`src/rtl/cla_nibble_seq_if.sv`:
```
// cla_nibble_seq_if: request-side bundle between a requester (master) and the nibble-serial adder (slave)
interface cla_nibble_seq_if #(parameter int WIDTH = 16);
  logic             start;
  logic             op_sub;
  logic [WIDTH-1:0] a;
  logic [WIDTH-1:0] b;
  logic             busy;
  logic             done;
  logic [WIDTH-1:0] sum;
  logic             cout;
  logic             ovf;
  modport master(output start, op_sub, a, b, input busy, done, sum, cout, ovf);
  modport slave(input start, op_sub, a, b, output busy, done, sum, cout, ovf);
endinterface

```
`src/rtl/cla_nibble_seq.sv`:
```
// cla_nibble_seq: WIDTH-bit add/sub by stepping one shared 4-bit CLA slice LSB nibble first
// Ports: clk, rst (async, active-high); req (start/op_sub/a/b in, busy/done/sum/cout/ovf out);
//        slice_x/slice_y/slice_c0 drive the external slice, slice_s/slice_c4 return from it.
module cla_nibble_seq #(
  parameter int WIDTH = 16,
  localparam int NIB = WIDTH / 4
) (
  input  logic                clk,
  input  logic                rst,
  cla_nibble_seq_if.slave     req,
  output logic [3:0]          slice_x,
  output logic [3:0]          slice_y,
  output logic                slice_c0,
  input  logic [3:0]          slice_s,
  input  logic                slice_c4
);
  localparam int IW = NIB > 1 ? $clog2(NIB) : 1;
  typedef enum logic [1:0] {IDLE, RUN, DONE} state_t;
  state_t           state, state_n;
  logic [IW-1:0]    idx;
  logic [WIDTH-1:0] a_r, b_r, sum_r;
  logic             carry, cout_r, ovf_r;
  logic             accept, last;
  assign accept = req.start && state != RUN;
  assign last   = idx == IW'(NIB - 1);
  always_comb begin
    state_n  = accept ? RUN : state == RUN ? (last ? DONE : RUN) : IDLE;
    slice_x  = state == RUN ? a_r[{idx, 2'b00} +: 4] : 4'h0;
    slice_y  = state == RUN ? b_r[{idx, 2'b00} +: 4] : 4'h0;
    slice_c0 = state == RUN ? carry : 1'b0;
  end
  always_ff @(posedge clk or posedge rst) begin
    if (rst) begin
      state  <= IDLE;
      idx    <= '0;
      a_r    <= '0;
      b_r    <= '0;
      carry  <= 1'b0;
      sum_r  <= '0;
      cout_r <= 1'b0;
      ovf_r  <= 1'b0;
    end else begin
      state <= state_n;
      if (accept) begin
        a_r   <= req.a;
        b_r   <= req.op_sub ? ~req.b : req.b;
        carry <= req.op_sub;
        idx   <= '0;
      end else if (state == RUN) begin
        sum_r[{idx, 2'b00} +: 4] <= slice_s;
        carry <= slice_c4;
        idx   <= idx + IW'(1);
        if (last) begin
          cout_r <= slice_c4;
          // slice_s[3] is the final sum MSB, landing this same edge
          ovf_r  <= (a_r[WIDTH-1] == b_r[WIDTH-1]) && (slice_s[3] != a_r[WIDTH-1]);
        end
      end
    end
  end
  assign req.busy = state == RUN;
  assign req.done = state == DONE;
  assign req.sum  = sum_r;
  assign req.cout = cout_r;
  assign req.ovf  = ovf_r;
endmodule

```
`src/flat_wrapper.sv`:
```
// flat-port wrapper written by rule: the top's interface ports become plain ports
module cla_nibble_seq_flat 
#(
  parameter int WIDTH = 16,
  localparam int NIB = WIDTH / 4
)
  (clk, rst, slice_x, slice_y, slice_c0, slice_s, slice_c4, req_start, req_op_sub, req_a, req_b, req_busy, req_done, req_sum, req_cout, req_ovf);
  cla_nibble_seq_if #(.WIDTH(WIDTH)) req_i ();
  input  logic clk;
  input  logic rst;
  output logic [3:0] slice_x;
  output logic [3:0] slice_y;
  output logic slice_c0;
  input  logic [3:0] slice_s;
  input  logic slice_c4;
  input wire logic [$bits(req_i.start)-1:0] req_start;
  input wire logic [$bits(req_i.op_sub)-1:0] req_op_sub;
  input wire logic [$bits(req_i.a)-1:0] req_a;
  input wire logic [$bits(req_i.b)-1:0] req_b;
  output wire logic [$bits(req_i.busy)-1:0] req_busy;
  output wire logic [$bits(req_i.done)-1:0] req_done;
  output wire logic [$bits(req_i.sum)-1:0] req_sum;
  output wire logic [$bits(req_i.cout)-1:0] req_cout;
  output wire logic [$bits(req_i.ovf)-1:0] req_ovf;
  assign req_i.start = req_start;
  assign req_i.op_sub = req_op_sub;
  assign req_i.a = req_a;
  assign req_i.b = req_b;
  assign req_busy = req_i.busy;
  assign req_done = req_i.done;
  assign req_sum = req_i.sum;
  assign req_cout = req_i.cout;
  assign req_ovf = req_i.ovf;
  cla_nibble_seq #(.WIDTH(WIDTH)) u_core (.clk(clk), .rst(rst), .req(req_i), .slice_x(slice_x), .slice_y(slice_y), .slice_c0(slice_c0), .slice_s(slice_s), .slice_c4(slice_c4));
endmodule
```
`config.mk`:
```
export PLATFORM = ihp-sg13g2
export DESIGN_NAME = cla_nibble_seq_flat
export DESIGN_NICKNAME = d
export VERILOG_FILES = /design/src/rtl/cla_nibble_seq_if.sv /design/src/rtl/cla_nibble_seq.sv /design/src/flat_wrapper.sv
export SDC_FILE = /design/constraint.sdc
export NUM_CORES = 1
export LEC_CHECK = 0
export BUFFER_PORTS_ARGS = -buffer_cell sg13g2_buf_2
export CORE_MARGIN = 24
export CORE_UTILIZATION = 45
export CTS_CLUSTER_DIAMETER = 120
export DETAILED_ROUTE_END_ITERATION = 8
export PLACE_DENSITY_LB_ADDON = 0.05
export SKIP_LAST_GASP = 1
export SYNTH_ARGS = -nofsm -noshare
export SYNTH_HDL_FRONTEND = slang
export SYNTH_SLANG_ARGS = --single-unit
```
`constraint.sdc`:
```
create_clock -name clk -period 2.3 [get_ports clk]
set_input_delay 0.115 -clock clk [delete_from_list [all_inputs] [get_ports clk]]
set_output_delay 0.115 -clock clk [all_outputs]
set_load 0.01 [all_outputs]
```
==> summary by stage, run 1 <==
Status
The run finished with clean final reports.

Routing
The detail route stage leaves a number of antenna-violating nets equal to 0. The DRC violation count after routing is 0. For this block, the initial DRC count from the detailed router was 66. In the routed layout, each cell is associated on average with a via count of 5.89. The final wirelength is 8.38 mm. After detailed routing, the average wire length per cell comes to 32.2 um.

The via count is 1,532. The count of TritonRoute iterations in the first routing pass is 4.

Setup path
The type of the worst setup path is flop to output port. Of all nets on the critical path, the largest fanout is 8. The arrival time of the worst setup path is 1.34 ns. The endpoint identified for the worst register-to-register timing path is u_core.a_r[10]$_DFFE_PP0P_. The startpoint identified for the worst register-to-register timing path is u_core.state[1]$_DFF_PP0_. The worst endpoint required time is 2.18 ns.

The worst register-to-register path has a depth of 5. The type of element launching the critical path is a flop. The type of element capturing the critical path is an output port. For flop-to-flop paths, the worst setup slack is 1.07 ns.

Pwr
The leakage power is 0.295 uW. The largest vdd supply drop is 0.00383 V. The power density over the cells is 696 nW/um2.

STA
The number of max-slew violations in the final report was 0. Across all hold checks on the routed design, the worst slack comes to 0.0470 ns. The worst-case headroom to the max-slew limit is 85.1%. The max-fanout violation count is 0. Setup repair after global routing left no endpoint under its margin. The time the final worst path needs with I/O delays and setup is 1.46 ns. The upper clock frequency limit is 0.686 GHz. The fraction of the cycle the final worst path needs is 63.3%.

The slack of the critical path is 0.843 ns. For the final database, setup skew stands at 0.00347 ns. Setup violations remaining at the end of the flow were counted as 0.

In the final timing run, aggregate negative setup slack is 0 ns. At the pin with the least slew margin, the transition time is 0.373 ns. The hold violation count in the final report is 0.

Clocking
In this run, post-CTS hold repair placed 0 buffers. The clock sink count is 55. TritonCTS created 9 clock buffers.

The clock input transition at the sequential cells of the worst setup and hold paths is 0.05 ns. The maximum buffer depth of the clock tree is 2. Once the clock tree was built, the setup fixing pass inserted 0 buffers. The clock tree from TritonCTS is done. The tree is rooted in a sg13g2_buf_4. The later pin in the worst-skew pair is clocked with a latency of 0.24 ns. The count of H-tree levels built during CTS is 3. The count of instances resized after the clock tree is built is 0.

Final layout
The number of fill cells in the layout is 487. Compared with the post-synthesis result, the final layout area differs by 18.3%. The finished layout holds 260 standard cells, fillers aside. Leaving out fill and tap cells, the most frequent cells in the layout are sg13g2_buf_2, sg13g2_dfrbpq_1, sg13g2_mux2_1.

The number of diodes is 0. The most common cell after layout, fill and taps aside is sg13g2_buf_2. The proportion of layout cells with a drive suffix above 1 is 32.3%. At the end of the flow, the number of nets in the layout was 302.

Global routing
The number of global-route vias before repair came to 1,816. Global routing used 5.46% of the available tracks. The Metal4 usage in global routing is 0%. Global routing consumed, on the Metal3 layer, 9.06% of the routing resources. The most used routing layer in global routing is Metal2. The initial antenna violation count is 0. Global routing consumed, on the Metal2 layer, 13.2% of the routing resources.

The largest net degree at the start of global routing is 9. The first global-routing pass estimated 12.9 mm of wire. The sum of overflow across all layers after global routing is 0.

Yosys
The number of warnings printed during yosys synthesis is 1. The instance count of the mapped netlist is 170. The number of flip-flops and latches in the synthesized netlist is 55.

In this run the cell area of the synthesized design comes to 4540 um2. The mean post-synth cell area is 26.7 um2. The number of nets in the synthesized netlist is 211. Sequential elements use 59.4% of the synthesized area. The number of distinct library cells after synthesis is 21.

Min path
The start point of the worst hold path is slice_c4. The instance count along the most critical hold path is 3. The path category of the worst min-delay check is input port to flop. The path with the worst hold slack has its endpoint at u_core.carry$_DFFE_PP0P_.

Placement
The placed instance count is 250. The worst setup slack after placement is 1.06 ns. In this run the tool buffered the top-level ports with 69 buffer cells.

The congestion estimate from routability-driven global placement came to 0.514. Once detailed placement completed, the half-perimeter wirelength came to 6.82 mm.

Die
In this run the vertical extent of the chip is 148 um. The standard cell core area is 9480 um2. For this floorplan the total number of well-tap instances is 0. For this design the top-level I/O count stands at 70.

The area of the die is 22,000 um2. For this configuration, the core starts out at a cell density of 47.9%. After floorplanning, the core was divided into 25 placement rows.

The horizontal extent of the die is 148 um.

Flow run
The total of max-cap violations is 0.
-- cells by family (layout without fill, tap and decap cells) --
kind of cell	Yosys count	in the layout	synth area share [%]
buffers and inverters	13	103	2.32
xor gates and xnor gates	16	16	5.12
DFF	55	55	59.4
and+or+nand+nor	22	22	4.84
AOI/OAI and AO/OA	4	4	0.800
muxes	60	60	27.5
-- metrics by stage --
step	power (uW)	util, %	cell area [um2]
final	3730	56.6	5370
after global routing	3940	56.6	5370
after CTS	3780	56.6	5370
after detailed placement	3440	55.2	5230
after global placement	3420	55.2	5230
after floorplan	2980	-	4540
-- worst max path at each step --
stage / from / slack, ns / end / depth (start not counted)
floorplan: rst / 1.01 / u_core.a_r[0]$_DFFE_PP0P_ / 1
global placement: u_core.idx[0]$_DFFE_PP0P_ / 1.08 / slice_x[0] / 4
detailed placement: u_core.state[1]$_DFF_PP0_ / 1.06 / u_core.a_r[10]$_DFFE_PP0P_ / 5
CTS: u_core.idx[0]$_DFFE_PP0P_ / 0.81 / slice_x[0] / 4
global route: u_core.idx[0]$_DFFE_PP0P_ / 0.74 / slice_x[1] / 4
finish: u_core.idx[0]$_DFFE_PP0P_ / 0.84 / slice_x[1] / 4
-- synth_stat cells --
library cell     number  area [um2]
sg13g2_buf_1          2        14.5
sg13g2_a21oi_1        1        9.07
sg13g2_nor3_2         2        32.7
sg13g2_o21ai_1        3        27.2
sg13g2_nor2_1         2        14.5
sg13g2_mux4_1         8         305
sg13g2_mux2_2         1        20.0
sg13g2_buf_2          7        63.5
sg13g2_xor2_1        16         232
sg13g2_nor2b_1        2        18.1
sg13g2_nand2b_1       1        9.07
sg13g2_dfrbpq_1      55        2690
sg13g2_mux2_1        51         925
sg13g2_and2_1         9        81.6
sg13g2_nand3_1        2        18.1
sg13g2_inv_1          3        16.3
sg13g2_nand3b_1       1        12.7
sg13g2_nand2_1        1        7.26
sg13g2_nand2b_2       1        14.5
sg13g2_inv_4          1        10.9
sg13g2_nand2_2        1        10.9
-- power by group --
part           internal (uW)  switching [uW]
Clock                    146             194
Combinational            781             486
Sequential              1950             179
-- registers in the layout, indices dropped and copies added (netlist names) --
| name | cells |
|---|---|
| u_core.a_r | 16 |
| u_core.b_r | 16 |
| u_core.req.sum | 16 |
| u_core.idx | 2 |
| u_core.state | 2 |
| u_core.carry | 1 |
| u_core.req.cout | 1 |
| u_core.req.ovf | 1 |
-- final cells by class --
cell class                 count  area [um2]  area share, %
inverter                       4        27.2          0.507
clock buffer                   9         131           2.43
multi-input combinational    102        1740           32.4
sequential                    55        2690           50.2
clock inverter                 1        5.44          0.101
timing repair buffer          89         771           14.4
-- layer usage --
metal / routed length, um / vias up / part of all wire [%]
Metal5: 0 / - / 0
Metal4: 29 / 0 / 0.35
Metal3: 3950 / 7 / 47
Metal2: 4410 / 690 / 53
Metal1: - / 835 / -
-- critical path, cell delays in order (launching register included) --
cell             delay, ns
sg13g2_dfrbpq_1       0.30
sg13g2_buf_1          0.33
sg13g2_mux4_1         0.30
sg13g2_and2_1         0.09
sg13g2_buf_2          0.09
Note: power is estimated with default switching activity, not from simulation.
==> inputs of run 2 (changes only) <==
Clock period 2.3 ns to 1.3 ns, I/O delays scaled along.
==> run 2 against run 1 <==
  * Final area rose by 2.1%
  * Global-route usage hardly changed
  * First-iteration DRC count increased by 3.0%
==> summary by stage, run 2 (synthesized netlist as in run 1, its figures left out) <==
Routing
The final wirelength is 8.52 mm (+1.7%). The Metal3 layer wire length in the routed design came to 3.96 mm (+0.41%). The DRC violation count after routing is 0 (unchanged). The post-detailed-route count of antenna-violating nets is 0 (unchanged). The length of routed wiring on Metal2 came to 4.55 mm (+3.3%). The via count is 1,540 (+0.52%). The routed wire length per instance came to 31.9 um (-1.0%).

The Metal4 wirelength from detailed routing came to 6 um (-79%). The per-cell via count in the routed design is 5.77 (-2.1%). The violation count after the first detailed-routing iteration was 68 (+3.0%).

The count of TritonRoute iterations in the first routing pass is 4 (unchanged).

Placement
The detailed placer's ending HPWL was 7.05 mm (+3.3%). The number of buffer cells added on primary ports is 69 (unchanged). The area after detailed placement came to 5290 um2 (+1.2%).

The weighted congestion at the end of routability-driven global placement is 0.511 (-0.58%).

Setup path
The type of element launching the critical path is a flop. The flop-to-flop setup slack is 0.19 ns (-0.88 ns). The launch point of the worst reg-to-reg path is u_core.idx[1]$_DFFE_PP0P_. The biggest fanout along the worst timing path is 7 (-1). The depth of the worst register-to-register path is 3 (-2). The arrival time of the worst setup path is 1.10 ns (-0.24 ns). The type of element capturing the critical path is an output port.

The type of the worst setup path is flop to output port. The worst register-to-register path ends at u_core.req.sum[14]$_DFFE_PP0P_. The worst endpoint required time is 1.24 ns (-0.94 ns).

Pwr
The proportion of power drawn by the clock network is 9.0% (about the same). The switching power share of the total is 23.0% (+0.027 points). The switching power total is 1530 uW (+79%). The share of power burned in registers is 56.8% (-0.2 points). The power density over the cells came to 1220 nW/um2 (+75%). The largest vdd supply drop came to 0.00871 V (+130%). The cell-internal power is 5130 uW (+78%).

The share of total power in combinational logic is 34.2% (+0.3 points). The leakage power is 0.289 uW (-2.0%).

STA
The number of endpoints failing setup at the final stage is 0 (unchanged). Setup repair after global routing left no endpoint under its margin. The max-fanout violation count is 0 (unchanged). The fraction of the cycle the final worst path needs is 89.4%.

The worst-margin pin slew is 0.332 ns (-0.0410 ns). The tightest hold margin is 0.0216 ns (-0.0254 ns). The setup TNS is 0 ns (unchanged).

The worst-case headroom to the max-slew limit is 86.8% (+1.6 points). The upper clock frequency limit is 0.861 GHz. The post-route clock skew came to 0.00341 ns (-0.0000532 ns). For the finished layout, the period the worst path requires is 1.16 ns. The hold violation count in the final report is 0 (unchanged). The number of max-slew violations in the final report is 0 (unchanged).

Clocking
The clock input transition at the sequential cells of the worst setup and hold paths is 0.05 ns (about the same). The clock sink count is 55 (unchanged). The maximum buffer depth of the clock tree is 2 (unchanged). The count of H-tree levels built during CTS is 3 (unchanged). The count of buffers added by post-CTS timing repair for setup is 0 (unchanged).

The clock tree from TritonCTS is done. The root buffer cell is sg13g2_buf_4. The clock latency on the worst-skew pair is 0.23 ns (about the same).

The number of buffers created by CTS is 9 (unchanged).

Die
The well tap count is 0 (unchanged). The horizontal extent of the die came to 148 um (unchanged). The initial standard-cell utilization of the core was 47.9% (unchanged).

The area of the die is 22,000 um2 (unchanged). The number of primary I/O pins was 70 (unchanged). The die boundary height is 148 um (unchanged). The standard cell core area came to 9480 um2 (unchanged).

The count of standard-cell rows is 25 (unchanged).

Global routing
The initial antenna violation count was 0 (unchanged). The number of global-route vias before repair is 1,810 (-0.33%). The global-route wire length before repair was 12.8 mm (-0.73%). The global-route usage over all layers was 5.47% (+0.014 points). The largest net degree at the start of global routing came to 9 (unchanged). The sum of overflow across all layers after global routing is 0 (unchanged).

Min path
The hold path endpoint is u_core.a_r[8]$_DFFE_PP0P_. The start point of the worst hold path is req_a[8]. The path category of the worst min-delay check is input port to flop. The instance count along the most critical hold path is 2 (-1).

Final layout
The most common cell after layout, fill and taps aside is sg13g2_buf_2. The combined flip-flop and latch cell area is 2690 um2 (unchanged). The number of diodes was 0 (unchanged). The top cell types in the final layout, fill and taps aside, are sg13g2_buf_2, sg13g2_dfrbpq_1, sg13g2_mux2_1. The number of fill cells in the layout is 481 (-1.2%). The proportion of layout cells with a drive suffix above 1 is 32.6% (+0.28 points). The post-route standard cell area excluding fillers is 5480 um2 (+2.1%). The final cell utilization of the core is 57.8% (+1.2 points). The number of nets at the end of the flow is 309 (+2.3%).

The area occupied by multi-input gates was 1740 um2 (unchanged). The area growth from synthesis to layout is 20.8%.

Flow run
The total of max-cap violations is 0 (unchanged).

Status
The flow ran to the end, and the final reports show no timing, DRC or antenna violations.
run 2: changes by cell type in the layout (fill, tap and decap cells not counted):
cell / before / now
sg13g2_buf_2: 69 / 70
sg13g2_buf_1: 20 / 21
sg13g2_buf_8: 0 / 2
sg13g2_dlygate4sd3_1: 0 / 3
run 2: power groups by stage:
stage	Sequential, uW	Clock, uW	Combinational (uW)
after floorplan	3740	0	1540
after global placement	3800	0	2270
after detailed placement	3830	0	2320
after CTS	3800	620	2330
after global routing	3860	685	2500
final	3780	597	2280
run 2: through the flow:
| step | worst slack (ns) | instances | total power [uW] |
|---|---|---|---|
| floorplan | 0.0635 | 170 | 5280 |
| global placement | 0.262 | 254 | 6070 |
| detailed placement | 0.191 | 254 | 6150 |
| CTS | 0.0584 | 264 | 6750 |
| global route | 0.0202 | 267 | 7050 |
| finish | 0.138 | 267 | 6660 |
run 2: routing by layer:
layer | share of wire [%] | GRT usage [%] | up-vias
Metal1 | - | - | 847
Metal2 | 53 | 13.0 | 691
Metal3 | 47 | 9.26 | 2
Metal4 | 0.070 | 0 | 0
Metal5 | 0 | 0 | -
run 2: worst max-delay path by stage:
stage / from / depth (start not counted) / end / slack, ns
after global routing: u_core.state[1]$_DFF_PP0_ / 6 / slice_y[2] / 0.02
final: u_core.state[1]$_DFF_PP0_ / 6 / slice_y[2] / 0.14
after detailed placement: u_core.idx[1]$_DFFE_PP0P_ / 3 / u_core.req.sum[12]$_DFFE_PP0P_ / 0.19
after global placement: u_core.idx[1]$_DFFE_PP0P_ / 3 / u_core.req.sum[12]$_DFFE_PP0P_ / 0.26
after floorplan: rst / 1 / u_core.a_r[0]$_DFFE_PP0P_ / 0.06
after CTS: u_core.state[1]$_DFF_PP0_ / 6 / slice_y[2] / 0.06
run 2: critical path, stage by stage, from the launching register on:
cell	delay (ns)
sg13g2_dfrbpq_1	0.19
sg13g2_nand2b_2	0.18
sg13g2_inv_4	0.07
sg13g2_buf_2	0.13
sg13g2_buf_1	0.12
sg13g2_and2_1	0.10
sg13g2_buf_2	0.08
run 2: what timing repair did:
action | CTS | global route
endpoints found under the hold margin | 0 | 3
hold buffers | 0 | 3
gates resized for setup | 0 | 1
endpoints found under the setup margin | 0 | 3
run 2: final cells by class:
class | instances | share of cell area, %
clock buffers | 9 | 2.38
multi-input cells | 102 | 31.7
inverters | 4 | 0.497
repair buffers | 96 | 16.1
flip-flops and latches | 55 | 49.2
clock inverters | 1 | 0.0993
==> inputs of run 3 (changes only) <==
Settings changed: BUFFER_PORTS_ARGS -buffer_cell sg13g2_buf_2 to default, CORE_MARGIN 24 to 20, DONT_BUFFER_PORTS from default to 1.
==> run 3 against run 2 <==
  * Via count fell by 9.4%
  * Clock power rose by 1%
  * Clock skew rose by 0.0038 ns
  * Non-clock buffer count fell by 47
==> summary by stage, run 3 (synthesized netlist as in run 1, its figures left out) <==
Final layout
From synthesis to final layout, the design area changed by 15.4%. The number of diodes is 0 (unchanged). The post-route standard cell area excluding fillers is 5240 um2 (-4.4%).

The number of fill cells in the layout is 477 (-0.83%). The proportion of layout cells with a drive suffix above 1 came to 9.09% (-23 points). The number of nets at the end of the flow came to 262 (-15%). In the layout the commonest cells are sg13g2_dfrbpq_1, sg13g2_mux2_1, sg13g2_dlygate4sd3_1. The area occupied by multi-input gates was 1740 um2 (unchanged). The combined flip-flop and latch cell area is 2690 um2 (unchanged). The most common cell after layout, fill and taps aside is sg13g2_dfrbpq_1.

Routing
The count of TritonRoute iterations in the first routing pass was 2 (-2). The DRC violation count after routing is 0 (unchanged). The routed wire length per instance is 37.0 um (+16%). The final wirelength came to 8.15 mm (-4.4%).

The violation count after the first detailed-routing iteration is 53 (-22%). The per-cell via count in the routed design was 6.34 (+9.9%). The via count is 1,395 (-9.4%). The post-detailed-route count of antenna-violating nets is 0 (unchanged).

Min path
The worst hold path terminates at u_core.b_r[0]$_DFFE_PP0P_. In this run the most critical hold path is launched from req_b[0]. The path category of the worst min-delay check is input port to flop. The instance count along the most critical hold path came to 2 (unchanged).

Clocking
The clock input transition at the sequential cells of the worst setup and hold paths is 0.05 ns (about the same). The number of buffers created by CTS is 9 (unchanged). The clock latency on the worst-skew pair is 0.23 ns (about the same).

The count of buffers added by post-CTS timing repair for setup is 0 (unchanged). The maximum buffer depth of the clock tree is 2 (unchanged). The count of H-tree levels built during CTS is 3 (unchanged). The clock tree from TritonCTS is done. The clock sink count is 55 (unchanged). The root buffer cell is sg13g2_buf_4.

STA
The number of endpoints failing setup at the final stage is 0 (unchanged). The upper clock frequency limit was 0.823 GHz (-4.3%). The setup TNS is 0 ns (unchanged). The worst-margin pin slew is 0.287 ns (-0.0450 ns). The number of max-slew violations in the final report is 0 (unchanged). Setup repair after global routing left no endpoint under its margin. The max-fanout violation count is 0 (unchanged). The fraction of the cycle the final worst path needs came to 93.4% (+4.1 points). The worst-case headroom to the max-slew limit is 88.6% (+1.8 points).

The hold violation count in the final report was 0 (unchanged). The slack of the critical path came to 0.0856 ns (-0.0527 ns). The time the final worst path needs with I/O delays and setup is 1.21 ns (+0.0527 ns). The post-route clock skew is 0.00721 ns (+0.00380 ns). The tightest hold margin came to 0.0125 ns (-0.00909 ns).

Setup path
The type of element capturing the critical path is an output port. Traced cell by cell, the critical path runs through buf_1, mux4_1, and2_1. The path length in cells of the critical path is 3 (-3). The arrival time of the worst setup path came to 1.15 ns (+0.05 ns). The number of buffers and inverters on the critical path was 1 (-3).

The worst endpoint required time is 1.24 ns (about the same). The flop-to-flop setup slack was 0.13 ns (-0.06 ns). The biggest fanout along the worst timing path is 5 (-2).

The type of the worst setup path is flop to output port. The depth of the worst register-to-register path is 6 (+3). The delay of the slowest critical-path stage is 0.29 ns (+0.10 ns). The worst setup path is launched from a flop.

The endpoint of the most critical register-to-register path is u_core.carry$_DFFE_PP0P_. The slowest stage of the critical path belongs to the cell sg13g2_mux4_1. The gate family responsible for the most delay along the worst path is multiplexers. The launch point of the worst reg-to-reg path is u_core.state[1]$_DFF_PP0_.

Global routing
The sum of overflow across all layers after global routing is 0 (unchanged). The number of global-route vias before repair is 1,619 (-11%). The largest net degree at the start of global routing came to 18 (+9). The global-route usage over all layers came to 5.84% (+0.36 points). The initial antenna violation count was 0 (unchanged).

The global-route wire length before repair is 12.3 mm (-4.2%).

Die
The number of primary I/O pins is 70 (unchanged). The initial standard-cell utilization of the core came to 48.1% (+0.23 points). The well tap count is 0 (unchanged). The die boundary height is 140 um (-5.4%). The count of standard-cell rows is 25 (unchanged). The horizontal extent of the die was 140 um (-5.4%). The area of the die is 19,700 um2 (-10%). The standard cell core area is 9430 um2 (-0.48%).

Placement
The weighted congestion at the end of routability-driven global placement was 0.501 (-1.9%). The detailed placer's ending HPWL came to 6.26 mm (-11%). The area after detailed placement is 4610 um2 (-13%). The worst setup slack after placement is 0.214 ns (+0.0232 ns). The number of buffer cells added on primary ports is 0 (-100%).

Flow run
The total of max-cap violations came to 0 (unchanged).

Status
The flow ran to the end, and the final reports show no timing, DRC or antenna violations.

Pwr
The leakage power came to 0.303 uW (+4.8%). The power density over the cells is 1210 nW/um2 (-0.45%). The largest vdd supply drop is 0.00912 V (+4.7%).
run 3: cell count changes in the layout (fill, tap and decap cells not counted), sizes merged:
cell / before / now
buf: 102 / 28
dlygate4sd3: 3 / 30
run 3: cell type report:
class                           instances  share of cell area [%]
Clock buffer                            9                    2.49
Clock inverter                          1                   0.104
Inverter                                4                   0.520
Multi-Input combinational cell        102                    33.2
Sequential cell                        55                    51.4
Timing Repair Buffer                   49                    12.3
run 3: report_power, final:
group	switching (uW)	total [uW]	internal [uW]
clock	345	603	258
sequential	413	3860	3450
combinational	708	1870	1160
total	1470	6340	4870
run 3: through the flow:
step / utilization [%] / std cells / power (uW)
final: 55.5 / 220 / 6340
after global routing: 55.5 / 220 / 6630
after CTS: 54.3 / 213 / 6380
after detailed placement: 48.9 / 180 / 5720
after global placement: 48.9 / 180 / 5660
after floorplan: - / 170 / 5280
run 3: what timing repair did:
item	in CTS	in global routing
gates resized for setup	0	1
hold buffers	23	7
setup endpoints to repair	0	1
endpoints found under the hold margin	36	7
run 3: worst max-delay path by stage:
stage                                 to                 startpoint  slack (ns)
3_5_place_dp   u_core.b_r[7]$_DFFE_PP0P_  u_core.state[1]$_DFF_PP0_        0.21
5_1_grt                       slice_x[0]  u_core.idx[0]$_DFFE_PP0P_       0.003
6_report                      slice_x[0]  u_core.idx[0]$_DFFE_PP0P_        0.09
3_3_place_gp   u_core.b_r[6]$_DFFE_PP0P_  u_core.state[1]$_DFF_PP0_        0.27
2_1_floorplan  u_core.a_r[0]$_DFFE_PP0P_                        rst        0.06
4_1_cts                       slice_x[0]  u_core.idx[0]$_DFFE_PP0P_        0.05
run 3: layer usage:
metal	track usage (%)	vias up	wire, um
Metal3	9.69	0	3850
Metal5	0	-	0
Metal1	-	754	-
Metal4	0	0	0
Metal2	14.2	641	4300
